--- config.mk ---
export PLATFORM = asap7
export DESIGN_NAME = r4mdc_frame_ctrl
export DESIGN_NICKNAME = d
export VERILOG_FILES = /design/src/rtl/r4mdc_frame_ctrl.sv
export SDC_FILE = /design/constraint.sdc
export NUM_CORES = 1
export LEC_CHECK = 0
export BUFFER_PORTS_ARGS = -buffer_cell BUFx4_ASAP7_75t_R
export CORE_ASPECT_RATIO = 1.4
export CORE_MARGIN = 1
export CORE_UTILIZATION = 55
export CORNER = TC
export DETAILED_ROUTE_END_ITERATION = 7
export PLACE_DENSITY_LB_ADDON = 0.3
export SLEW_MARGIN = 20
export SYNTH_ARGS = -nofsm -noshare
export SYNTH_HDL_FRONTEND = slang
export SYNTH_SLANG_ARGS = --single-unit
--- constraint.sdc ---
# times in ps, capacitances in fF
create_clock -name clk -period 890 [get_ports clk]
set_input_delay 89 -clock clk [delete_from_list [all_inputs] [get_ports clk]]
set_output_delay 89 -clock clk [all_outputs]
set_load 1 [all_outputs]
--- src/rtl/r4mdc_frame_ctrl.sv ---
// r4mdc_frame_ctrl: frame sequencer for the 16-point radix-4 MDC FFT datapath
module r4mdc_frame_ctrl #(
    parameter int WL         = 16,
    parameter int STAGE2_LEN = 16,
    parameter int OUT_DLY    = 1,
    parameter int TIMEOUT    = 64
) (
    input  logic            clk,
    input  logic            rst,
    input  logic            abort,
    input  logic            err_clr,
    input  logic            s_valid,
    output logic            s_ready,
    input  logic [2*WL-1:0] s_data,
    output logic [2*WL-1:0] dp_in,
    output logic            dp_en_comm1,
    output logic            dp_en_comm2,
    input  logic            dp_valid_but1,
    input  logic            dp_valid_but2,
    input  logic [WL-1:0]   dp_out_r,
    input  logic [WL-1:0]   dp_out_i,
    output logic            m_valid,
    output logic [2*WL-1:0] m_data,
    output logic [3:0]      m_index,
    output logic            m_last,
    output logic            busy,
    output logic            err_timeout,
    output logic [15:0]     frame_count
);
    localparam logic [2:0] S_IDLE  = 3'd0;
    localparam logic [2:0] S_LOAD  = 3'd1;
    localparam logic [2:0] S_WB1   = 3'd2;
    localparam logic [2:0] S_ST2   = 3'd3;
    localparam logic [2:0] S_WB2   = 3'd4;
    localparam logic [2:0] S_DRAIN = 3'd5;
    localparam logic [2:0] S_ERR   = 3'd6;
    localparam int S2W = $clog2(STAGE2_LEN + 1);
    localparam int WDW = $clog2(TIMEOUT + 1);
    localparam logic [S2W-1:0] S2_LAST   = S2W'(STAGE2_LEN - 1);
    localparam logic [WDW-1:0] WD_LAST   = WDW'(TIMEOUT - 1);
    localparam logic [4:0]     POS_FIRST = 5'(OUT_DLY);
    localparam logic [4:0]     POS_LAST  = 5'(OUT_DLY + 15);

    logic [2:0]      state_q, state_d;
    logic [3:0]      ld_q, ld_d;
    logic [S2W-1:0]  s2_q, s2_d;
    logic [WDW-1:0]  wd_q, wd_d;
    logic [4:0]      pos_q, pos_d;
    logic            err_q, err_d;
    logic [15:0]     fc_q, fc_d;
    logic [2*WL-1:0] din_q, din_d, md_q, md_d;
    logic            en1_q, en1_d, en2_q, en2_d, mv_q, mv_d, ml_q, ml_d;
    logic [3:0]      mi_q, mi_d;
    logic            accept, capture, b2_first;

    assign s_ready     = ~rst & (state_q == S_IDLE || state_q == S_LOAD);
    assign accept      = s_valid & s_ready;
    // pos_q counts edges since the first second-butterfly valid; 0 means not yet seen
    assign capture     = pos_q >= POS_FIRST && pos_q <= POS_LAST;
    assign b2_first    = (state_q == S_ST2 || state_q == S_WB2) && dp_valid_but2 && pos_q == 5'd0;
    assign busy        = state_q != S_IDLE;
    assign dp_in       = din_q;
    assign dp_en_comm1 = en1_q;
    assign dp_en_comm2 = en2_q;
    assign m_valid     = mv_q;
    assign m_data      = md_q;
    assign m_index     = mi_q;
    assign m_last      = ml_q;
    assign err_timeout = err_q;
    assign frame_count = fc_q;

    // next-state: handshake capture, sequencing, watchdog, output re-timing; abort overrides all
    always_comb begin
        state_d = state_q;
        ld_d    = ld_q;
        s2_d    = s2_q;
        wd_d    = wd_q;
        pos_d   = pos_q != 5'd0 ? pos_q + 5'd1 : (b2_first ? 5'd1 : 5'd0);
        err_d   = err_clr ? 1'b0 : err_q;
        fc_d    = fc_q;
        din_d   = accept ? s_data : din_q;
        en1_d   = accept;
        en2_d   = 1'b0;
        mv_d    = capture;
        md_d    = capture ? {dp_out_r, dp_out_i} : md_q;
        mi_d    = capture ? 4'(pos_q - POS_FIRST) : mi_q;
        ml_d    = capture && pos_q == POS_LAST;
        case (state_q)
            S_IDLE: begin
                if (accept) begin
                    state_d = S_LOAD;
                    ld_d    = 4'd1;
                end
            end
            S_LOAD: begin
                if (accept) begin
                    ld_d = ld_q + 4'd1;
                    if (ld_q == 4'd15) begin
                        state_d = S_WB1;
                        wd_d    = '0;
                    end
                end
            end
            S_WB1: begin
                if (dp_valid_but1) begin
                    state_d = S_ST2;
                    en2_d   = 1'b1;
                    s2_d    = '0;
                end else if (wd_q == WD_LAST) begin
                    state_d = S_ERR;
                    err_d   = 1'b1;
                end else begin
                    wd_d = wd_q + WDW'(1);
                end
            end
            S_ST2: begin
                en2_d = s2_q != S2_LAST;
                s2_d  = s2_q + S2W'(1);
                if (s2_q == S2_LAST) begin
                    state_d = (pos_q != 5'd0 || dp_valid_but2) ? S_DRAIN : S_WB2;
                    wd_d    = '0;
                end
            end
            S_WB2: begin
                if (dp_valid_but2) begin
                    state_d = S_DRAIN;
                end else if (wd_q == WD_LAST) begin
                    state_d = S_ERR;
                    err_d   = 1'b1;
                end else begin
                    wd_d = wd_q + WDW'(1);
                end
            end
            S_DRAIN: begin
                if (ml_q) begin
                    state_d = S_IDLE;
                    fc_d    = fc_q + 16'd1;
                    pos_d   = 5'd0;
                end
            end
            S_ERR: begin
                if (err_clr) state_d = S_IDLE;
            end
            default: state_d = S_IDLE;
        endcase
        if (abort) begin
            state_d = S_IDLE;
            ld_d    = '0;
            s2_d    = '0;
            wd_d    = '0;
            pos_d   = '0;
            err_d   = err_q & ~err_clr;
            fc_d    = fc_q;
            din_d   = din_q;
            en1_d   = 1'b0;
            en2_d   = 1'b0;
            mv_d    = 1'b0;
            md_d    = md_q;
            mi_d    = mi_q;
            ml_d    = 1'b0;
        end
    end

    // state and output registers with asynchronous reset
    always_ff @(posedge clk or posedge rst) begin
        if (rst) begin
            state_q <= S_IDLE;
            ld_q    <= '0;
            s2_q    <= '0;
            wd_q    <= '0;
            pos_q   <= '0;
            err_q   <= 1'b0;
            fc_q    <= '0;
            din_q   <= '0;
            en1_q   <= 1'b0;
            en2_q   <= 1'b0;
            mv_q    <= 1'b0;
            md_q    <= '0;
            mi_q    <= '0;
            ml_q    <= 1'b0;
        end else begin
            state_q <= state_d;
            ld_q    <= ld_d;
            s2_q    <= s2_d;
            wd_q    <= wd_d;
            pos_q   <= pos_d;
            err_q   <= err_d;
            fc_q    <= fc_d;
            din_q   <= din_d;
            en1_q   <= en1_d;
            en2_q   <= en2_d;
            mv_q    <= mv_d;
            md_q    <= md_d;
            mi_q    <= mi_d;
            ml_q    <= ml_d;
        end
    end
endmodule

Yosys cells after proc, flatten, opt, wreduce, memory -nomap -nowiden
Index checks and enable logic that the tools add are counted.
- flip-flop bits (word level): 113
- latch bits: 0
- RAM bits: 0
- input bits: 71
- bits in read-only memories: 0
- logic and storage cells: 113
- output and inout bits: 91
- memories kept: 0
- equal/unequal tests: 20
- multiplexer cells: 44
- bitwise logic cells: 6
- magnitude comparators: 2
- reductions and logical operators: 21
- multipliers: 0
- shift operators: 0
- div/mod/pow operators: 0
- add/subtract/negate cells: 6
- operators with widths (kind ; count):
    2-to-1 mux 7 bit ; 7
    2-to-1 mux 3 bit ; 10
    2-to-1 mux 5 bit ; 6
    one-hot mux 7 bit (4 select lines) ; 1
    inequality test 3 bit (second input constant) ; 7
    one-hot mux 3 bit (7 select lines) ; 1
    adder 16 x 1 -> 16 bit (second input constant) ; 1
    2-to-1 mux 1 bit ; 12
    2-to-1 mux 4 bit ; 3
    AND reduction 6 bit ; 2
    adder 5 x 1 -> 5 bit (second input constant) ; 2
    one-hot mux 5 bit (2 select lines) ; 1
    nonzero test 5 bit ; 2
    equality test 3 bit (second input constant) ; 3
    nonzero test 3 bit ; 3
    one-hot mux 4 bit (2 select lines) ; 1
    adder 7 x 1 -> 7 bit (second input constant) ; 1
    equality test 7 x 6 -> 1 bit (second input constant) ; 1
    equality test 3 x 2 -> 1 bit (second input constant) ; 2
    inequality test 3 x 2 -> 1 bit (second input constant) ; 2
    AND reduction 2 bit ; 3
    AND reduction 3 bit ; 2
    equality test 5 x 4 -> 1 bit (second input constant) ; 1
    equality test 5 bit (second input constant) ; 1
    other kinds (14) ; 24

Logic depth before layout (Yosys ltp)
Gate-level depths: netlist of run 1.
- word-level depth: 9
- mapped depth: 7
- depth with buffers taken out: 5

Worst setup path after synthesis of run 1
No wires, ideal clock.
- path type: input to register
- start: input port rst
- end: register din_q[10] (netlist: dp_in[10])
- arrival time: 618.6 ps
- data required time: 871.2 ps
- slack: 252.6 ps
- library setup time: 18.8 ps
- stages on the path: 6
- buffers on the path: 2
- cells stage by stage: INVx1 -> AND4x1 -> BUFx2 -> BUFx2 -> AO21x1 -> OA21x2
- word-level cells in the longest chain between the ends: 4
- ends and longest elaborated chain (what ; RTL line ; text):
    start: declaration ; 9 ; input logic rst,
    NOT 1 bit ; 56 ; assign s_ready = ~rst & (state_q == S_IDLE || state_q == S_LOAD);
    AND 1 bit ; 56 ;
    AND 1 bit ; 57 ; assign accept = s_valid & s_ready;
    AND reduction 2 bit (no line) ; n/a ;
    end signal: assignment ; 189 ; din_q <= din_d;
    end: declaration ; 51 ; logic [2*WL-1:0] din_q, din_d, md_q, md_d;
Every way passes these cells.
A chain may end at the register's enable or synchronous reset.

Worst setup path after layout of run 1
- start: register state_q[2]
- end: output port busy
- word-level cells in the longest chain between the ends: 1
- ends and longest elaborated chain (what ; RTL line ; text):
    start: declaration ; 44 ; logic [2:0] state_q, state_d;
    start signal: assignment ; 182 ; state_q <= state_d;
    nonzero test 3 bit ; 61 ; assign busy = state_q != S_IDLE;
    end: declaration ; 26 ; output logic busy,
Every way passes these cells.

==> flow_summary.json, run 1 <==
{
  "timing.final.crit_period_ps": 401,
  "grt_pass1_vias": 5978,
  "worst_path_max_delay_cell": "DFFASRHQNx1",
  "critPathBufInv": 1,
  "ys_warn_count": 1,
  "vias": 6250,
  "drt_first_pass_iters": 4,
  "core-area_sq_um": 147,
  "dpl_cell_area_sq_um": 104,
  "die-area_sq_um": 202,
  "cts_tree": "built",
  "fin_area_sq_um": 110,
  "portBuffers": 161,
  "rsz0062_at_grt": "no",
  "critPathCaptureType": "output pin",
  "hpwl_um": 1280,
  "grt_pass1_wl_um": 2810,
  "slew_headroom_pct": 36.3,
  "antenna_cells": 0,
  "yosysSeqAreaShare_pct": 52.3,
  "root_buffer": "BUFx4",
  "syn_inst": 573,
  "io_pins": 162,
  "hold_ws_ps": 23.6,
  "fin_cells": 961,
  "p_total_uw": 720,
  "path_delay_family": "flip-flops",
  "worst-path-max-fanout": 16,
  "netlist-cell-type-count": 32,
  "grt_use_total_pct": 10.7,
  "dieHeight_um": 16.4,
  "grt_max_degree": 60,
  "path_cells": "NAND2x1 -> OR2x2 -> BUFx4",
  "maxSlewViolCount": 0,
  "fp.dieW_um": 12.3,
  "setup-tns-final_ps": 0,
  "gp_congestion": 0.581,
  "rows": 53,
  "hold_path.class": "input port to register",
  "numCtsBuffers": 17,
  "drv_cap": 0,
  "clock_skew_ps": 5.52,
  "ys_ff_latch": 113,
  "route.detailed.drc": 0,
  "power_leakage_nw": 80.8,
  "postCtsResizedCells": 0,
  "routed_via_density": 6.50,
  "fin_nets": 913,
  "dpl.cell_count": 925,
  "htreeDepth": 4,
  "syn_area_sq_um": 81.9,
  "ant_nets": 0,
  "status": "finished clean",
  "powerDensity_mw_per_mm2": 6540,
  "cts_setup_buffers": 0,
  "drtIter0Drc": 157,
  "cts.sinks": 113,
  "wire_per_inst_um": 1.85,
  "wl_um": 1780,
  "max_clock_freq_mhz": 2490,
  "avgSynthCellArea_sq_um": 0.143,
  "worstSetupStartpointType": "register",
  "grt-ovfl-total": 0,
  "start_util_pct": 55.8,
  "clkLatencyLatePin_ps": 83,
  "critPathArrivalTime_ps": 312,
  "clk_path_buf_depth": 2,
  "hold_viol_final": 0,
  "post-route-period-util_pct": 45.1,
  "ir_worst_vdd_mv": 3.05,
  "drive_above_1_share_pct": 37.5,
  "cp_data_required_time_ps": 801,
  "crit_type": "register to output pin",
  "clk_pin_slew_ps": 14,
  "synthToLayoutAreaGrowth_pct": 34.2,
  "tightest_slew_ps": 204,
  "postCtsHoldBufs": 0,
  "cpPeakStageDelay_ps": 110,
  "finalSetupViolCount": 0
}
[cells by family after synthesis]
| kind of cell | after synthesis | share of synthesized area (%) |
|---|---|---|
| compound gates | 157 | 19.8 |
| simple gates | 138 | 15.3 |
| xor+xnor | 18 | 3.56 |
| flops | 113 | 52.3 |
| other cells | 1 | 0.0534 |
| buf+inv | 146 | 8.99 |
[worst register-to-register path: cells and delay by family (launching register included)]
| kind | cells | stage delay [ps] |
|---|---|---|
| AND/OR/NAND/NOR | 2 | 102 |
| AO/OA/AOI/OAI | 1 | 58 |
| flip-flops | 1 | 86 |
| XOR/XNOR | 1 | 76 |
| buffers and inverters | 1 | 53 |
[power breakdown]
part | total (mW) | switching, mW | internal, mW
Sequential | 0.235 | 0.0256 | 0.209
Clock | 0.163 | 0.0672 | 0.0955
Combinational | 0.322 | 0.136 | 0.186
[layout make-up]
type                       instances  area (sq um)
tap                              106          3.09
tie                              113          4.94
clock buffer                      21          3.92
multi-input combinational        313          31.7
clock inverter                    11          1.15
timing repair buffer             167          17.2
sequential                       113          42.8
inverter                         117          5.16
fill                             685          36.8
[cell usage after synthesis, drive strengths merged]
cell type	n	area [sq um]
AND2	13	1.14
AND3	10	0.875
AND4	7	0.714
AO21	48	4.20
AO22	5	0.656
AO221	2	0.292
AO32	1	0.117
AOI21	1	0.117
AOI22	1	0.146
AOI221	1	0.204
BUF	29	2.23
DFFASRHQN	113	42.8
INV	117	5.13
NAND2	11	0.962
NAND3	1	0.160
NOR2	12	1.05
OA21	77	7.86
OA211	2	0.233
OA31	1	0.219
OAI21	16	1.87
OAI22	2	0.292
OR2	11	0.962
OR3	56	4.90
OR4	12	1.22
OR5	5	0.583
TIEHI	1	0.0437
XNOR2	17	2.76
XOR2	1	0.160
[stage by stage]
| stage | utilization, % | worst slack, ps |
|---|---|---|
| CTS | 74.5 | 409 |
| detailed placement | 71.1 | 333 |
| global placement | 71.1 | 345 |
| finish | 74.9 | 489 |
| floorplan | - | 253 |
| global route | 74.9 | 479 |
[path summary, 6_finish.rpt]
check,from,end,slack (ps),depth (start not counted)
worst max-delay path,state_q[2],busy,489,3
worst min-delay path,err_clr,err_timeout,24,2
worst max register to register,pos_q[0],m_data[18],495,5
worst min register to register,err_timeout,err_timeout,57,1
max in group asynchronous,rst,m_data[17],673,3
min in group asynchronous,rst,ld_q[3],43,2
[registers in the layout (all words and copies together), names as in the netlist, 3 cells and up]
register and flops:
m_data 32, dp_in 32, ld_q 4, pos_q 5
wd_q 7, frame_count 16, s2_q 5, m_index 4
state_q 3
[metal layers]
layer	vias to the layer above	wire length [um]	track usage, %	share of wire [%]
M6	0	0	0	0
M2	3369	531	21.4	30
M3	462	959	23.5	54
M1	2300	-	-	-
M4	119	177	3.06	10
M7	-	0	0	0
M5	0	107	4.06	6.0
[placed cells by master (no fill, tap or decap), types with 2 or more instances in the layout]
master / synthesis / layout
AND3x1: 10 / 10
OA21x2: 77 / 77
OAI22x1: 2 / 2
OR2x2: 11 / 11
OR4x1: 12 / 12
XNOR2x2: 15 / 15
XNOR2x1: 2 / 2
AO21x1: 48 / 48
AO221x1: 2 / 2
INVx4: 0 / 5
OR5x1: 5 / 5
TIEHIx1: 1 / 113
DFFASRHQNx1: 113 / 113
NAND2x1: 11 / 11
AND4x1: 7 / 7
OR3x1: 56 / 56
BUFx3: 3 / 2
INVx3: 0 / 5
BUFx6f: 1 / 4
AO22x1: 5 / 5
INVx1: 116 / 115
BUFx10: 0 / 18
BUFx4: 0 / 162
OAI21x1: 16 / 16
BUFx2: 25 / 2
OA211x2: 2 / 2
NOR2x1: 12 / 12
AND2x2: 13 / 13
Power figures use the tool's default switching activity.
==> run 2: changes to the inputs <==
--- a/config.mk
+++ b/config.mk
@@ -5,6 +5,7 @@
 export SDC_FILE = /design/constraint.sdc
 export NUM_CORES = 1
 export LEC_CHECK = 0
+export ABC_AREA = 1
 export BUFFER_PORTS_ARGS = -buffer_cell BUFx4_ASAP7_75t_R
 export CORE_ASPECT_RATIO = 1.4
 export CORE_MARGIN = 1
==> constraint.sdc (replaced) <==
# times in ps, capacitances in fF
create_clock -name clk -period 400 [get_ports clk]
set_input_delay 40 -clock clk [delete_from_list [all_inputs] [get_ports clk]]
set_output_delay 40 -clock clk [all_outputs]
set_load 1 [all_outputs]
==> flow_summary.json, run 2 <==
{
  "io_pins": 162,
  "swShare_pct": 34.2,
  "synthTopCellsByCount": "122 x INVx1, 113 x DFFASRHQNx1, 77 x NAND2x1",
  "ys_ff_latch": 113,
  "syn_inst": 611,
  "rr_endpoint": "frame_count[12]",
  "portBuffers": 161,
  "wire_per_inst_um": 1.61,
  "status": "finished clean",
  "cts_tree": "built",
  "netlist-cell-type-count": 34,
  "start_util_pct": 56.5,
  "crit_start": "state_q[0]",
  "p_sw_uw": 525,
  "critPathCaptureType": "register",
  "pwr-share-clk_pct": 24.4,
  "combPwrFrac_pct": 40.7,
  "worstSetupStartpointType": "register",
  "synth_top_area_share_pct": 49.1,
  "gp_congestion": 0.569,
  "drtIter0Drc": 89,
  "cts.sinks": 113,
  "grt_use_total_pct": 10.1,
  "r2r-start": "state_q[0]",
  "layout_common_cells": "162 x BUFx4, 121 x INVx1, 113 x DFFASRHQNx1, 113 x TIEHIx1, 77 x NAND2x1",
  "fin_nets": 1029,
  "drive_above_1_share_pct": 34.7,
  "critPathArrivalTime_ps": 382,
  "synthToLayoutAreaGrowth_pct": 38.1,
  "rows": 54,
  "grt_pass1_wl_um": 2840,
  "setup_slack_ps": 78.8,
  "synth-main-ff-cell": "DFFASRHQNx1",
  "fp.dieW_um": 12.6,
  "hold_path.class": "input port to async pin",
  "yosysSeqAreaShare_pct": 49.1,
  "grt_pass1_vias": 6153,
  "grt-ovfl-total": 0,
  "utilization_pct": 78.0,
  "synth.area.top_cells": "DFFASRHQNx1 49%, NAND2x1 7.7%, OAI21x1 7.4%",
  "rsz0062_at_grt": "no",
  "routed_via_density": 5.84,
  "synthArstFlopShare_pct": 100,
  "hpwl_um": 1310,
  "ff2ff_setup_slack_ps": 79,
  "synth_compound_area_share_pct": 15.5,
  "p_seq_share_pct": 34.9,
  "yosysMostFrequentCell": "INVx1",
  "postCtsResizedCells": 0,
  "clk_pin_slew_ps": 14,
  "clock_skew_ps": 5.11,
  "fill_cells": 725,
  "max_clock_freq_mhz": 3110,
  "ys_warn_count": 1,
  "setup-tns-final_ps": 0,
  "synth_top_cell_by_area": "DFFASRHQNx1",
  "ant_nets": 0,
  "power_leakage_nw": 90.0,
  "htreeDepth": 4,
  "maxSlewViolCount": 0,
  "syn_area_sq_um": 87.2,
  "synthSimpleGateAreaFrac_pct": 23.5,
  "dp_slack_ps": 79.4,
  "p_int_mw": 1.01,
  "tightest_slew_ps": 169,
  "synth_xor_area_share_pct": 2.94,
  "synthAdderAreaFrac_pct": 0,
  "ir_worst_vdd_mv": 6.60,
  "root_buffer": "BUFx4",
  "vias": 6295,
  "cp_data_required_time_ps": 461,
  "avgSynthCellArea_sq_um": 0.143,
  "die-area_sq_um": 214,
  "timing.final.crit_period_ps": 321,
  "slew_headroom_pct": 47.2,
  "worst-path-max-fanout": 14,
  "cts_setup_buffers": 0,
  "postCtsHoldBufs": 67,
  "crit_type": "register to register",
  "powerDensity_mw_per_mm2": 12700,
  "p_total_mw": 1.53,
  "numCtsBuffers": 17,
  "drt_first_pass_iters": 3,
  "clkLatencyLatePin_ps": 82,
  "synth_comb_area_leader": "simple AND/OR/NAND/NOR gates",
  "post-route-period-util_pct": 80.3,
  "clk_path_buf_depth": 2,
  "hold_ws_ps": 2.80,
  "finalSetupViolCount": 0,
  "wl_um": 1730,
  "route.detailed.drc": 0,
  "final_common_cell": "BUFx4",
  "antenna_cells": 0,
  "core-area_sq_um": 154,
  "dieHeight_um": 16.9,
  "grt_max_degree": 55,
  "reg2reg_depth": 6,
  "hold_viol_final": 0,
  "drv_cap": 0
}
==> run 2: changes by cell type after synthesis, sizes merged, moves of 15 or more <==
| cell | before | now |
|---|---|---|
| NOR2 | 12 | 74 |
| OR3 | 56 | 4 |
| NAND2 | 11 | 82 |
| OAI21 | 16 | 55 |
| OA21 | 77 | 6 |
| XOR2 | 1 | 16 |
| XNOR2 | 17 | 0 |
==> run 2: cell type report <==
class | instances | area [sq um] | share of cell area (%)
Clock buffer | 24 | 4.48 | 3.72
Clock inverter | 7 | 0.569 | 0.472
Inverter | 127 | 5.72 | 4.75
Multi-Input combinational cell | 351 | 36.6 | 30.4
Sequential cell | 113 | 42.8 | 35.6
Tap cell | 108 | 3.15 | 2.62
Tie cell | 113 | 4.94 | 4.11
Timing Repair Buffer | 235 | 22.1 | 18.4
==> run 2: power by group through the flow <==
| stage | Sequential (mW) | Clock [mW] | Combinational, mW |
|---|---|---|---|
| 2_1_floorplan | 0.526 | 0 | 0.395 |
| 3_3_place_gp | 0.538 | 0 | 0.604 |
| 3_5_place_dp | 0.542 | 0 | 0.612 |
| 4_1_cts | 0.536 | 0.377 | 0.626 |
| 5_1_grt | 0.543 | 0.387 | 0.653 |
| 6_report | 0.536 | 0.374 | 0.623 |
==> run 2: worst max-delay path by stage <==
| stage | slack [ps] | cells after the start | endpoint |
|---|---|---|---|
| CTS | 80 | 6 | frame_count[12] |
| detailed placement | 79 | 7 | frame_count[11] |
| floorplan | 58 | 1 | dp_en_comm1 |
| global placement | 88 | 7 | frame_count[11] |
| global route | 71 | 7 | frame_count[11] |
| finish | 79 | 6 | frame_count[12] |
==> run 2: worst max-delay path: stages, from the launching register on <==
cell and delay [ps]:
DFFASRHQNx1 96, INVx2 32, AND3x1 43, NAND2x2 18
NOR2x2 38, AND3x1 45, XOR2x2 25
==> run 2: layer usage <==
| metal | vias up | GRT usage [%] | share of wire [%] | routed length [um] |
|---|---|---|---|---|
| M6 | 0 | 0 | 0 | 0 |
| M2 | 3363 | 20.9 | 33 | 574 |
| M1 | 2444 | - | - | - |
| M7 | - | 0 | 0 | 0 |
| M5 | 0 | 3.43 | 4.3 | 74 |
| M4 | 92 | 2.59 | 8.5 | 147 |
| M3 | 396 | 22.3 | 54 | 938 |
==> run 2: cells by family (layout without fill, tap and decap cells) <==
family,Yosys count,after routing
DFF,113,113
xor gates and xnor gates,16,16
and+or+nand+nor,210,210
buffers and inverters,146,393
AOI/OAI and AO/OA,125,125
other,1,113
==> run 2: through the flow <==
stage | instance area, sq um | std cells
after floorplan | 92.1 | 723
after global placement | 110 | 980
after detailed placement | 110 | 980
after CTS | 120 | 1078
after global routing | 120 | 1078
final | 120 | 1078
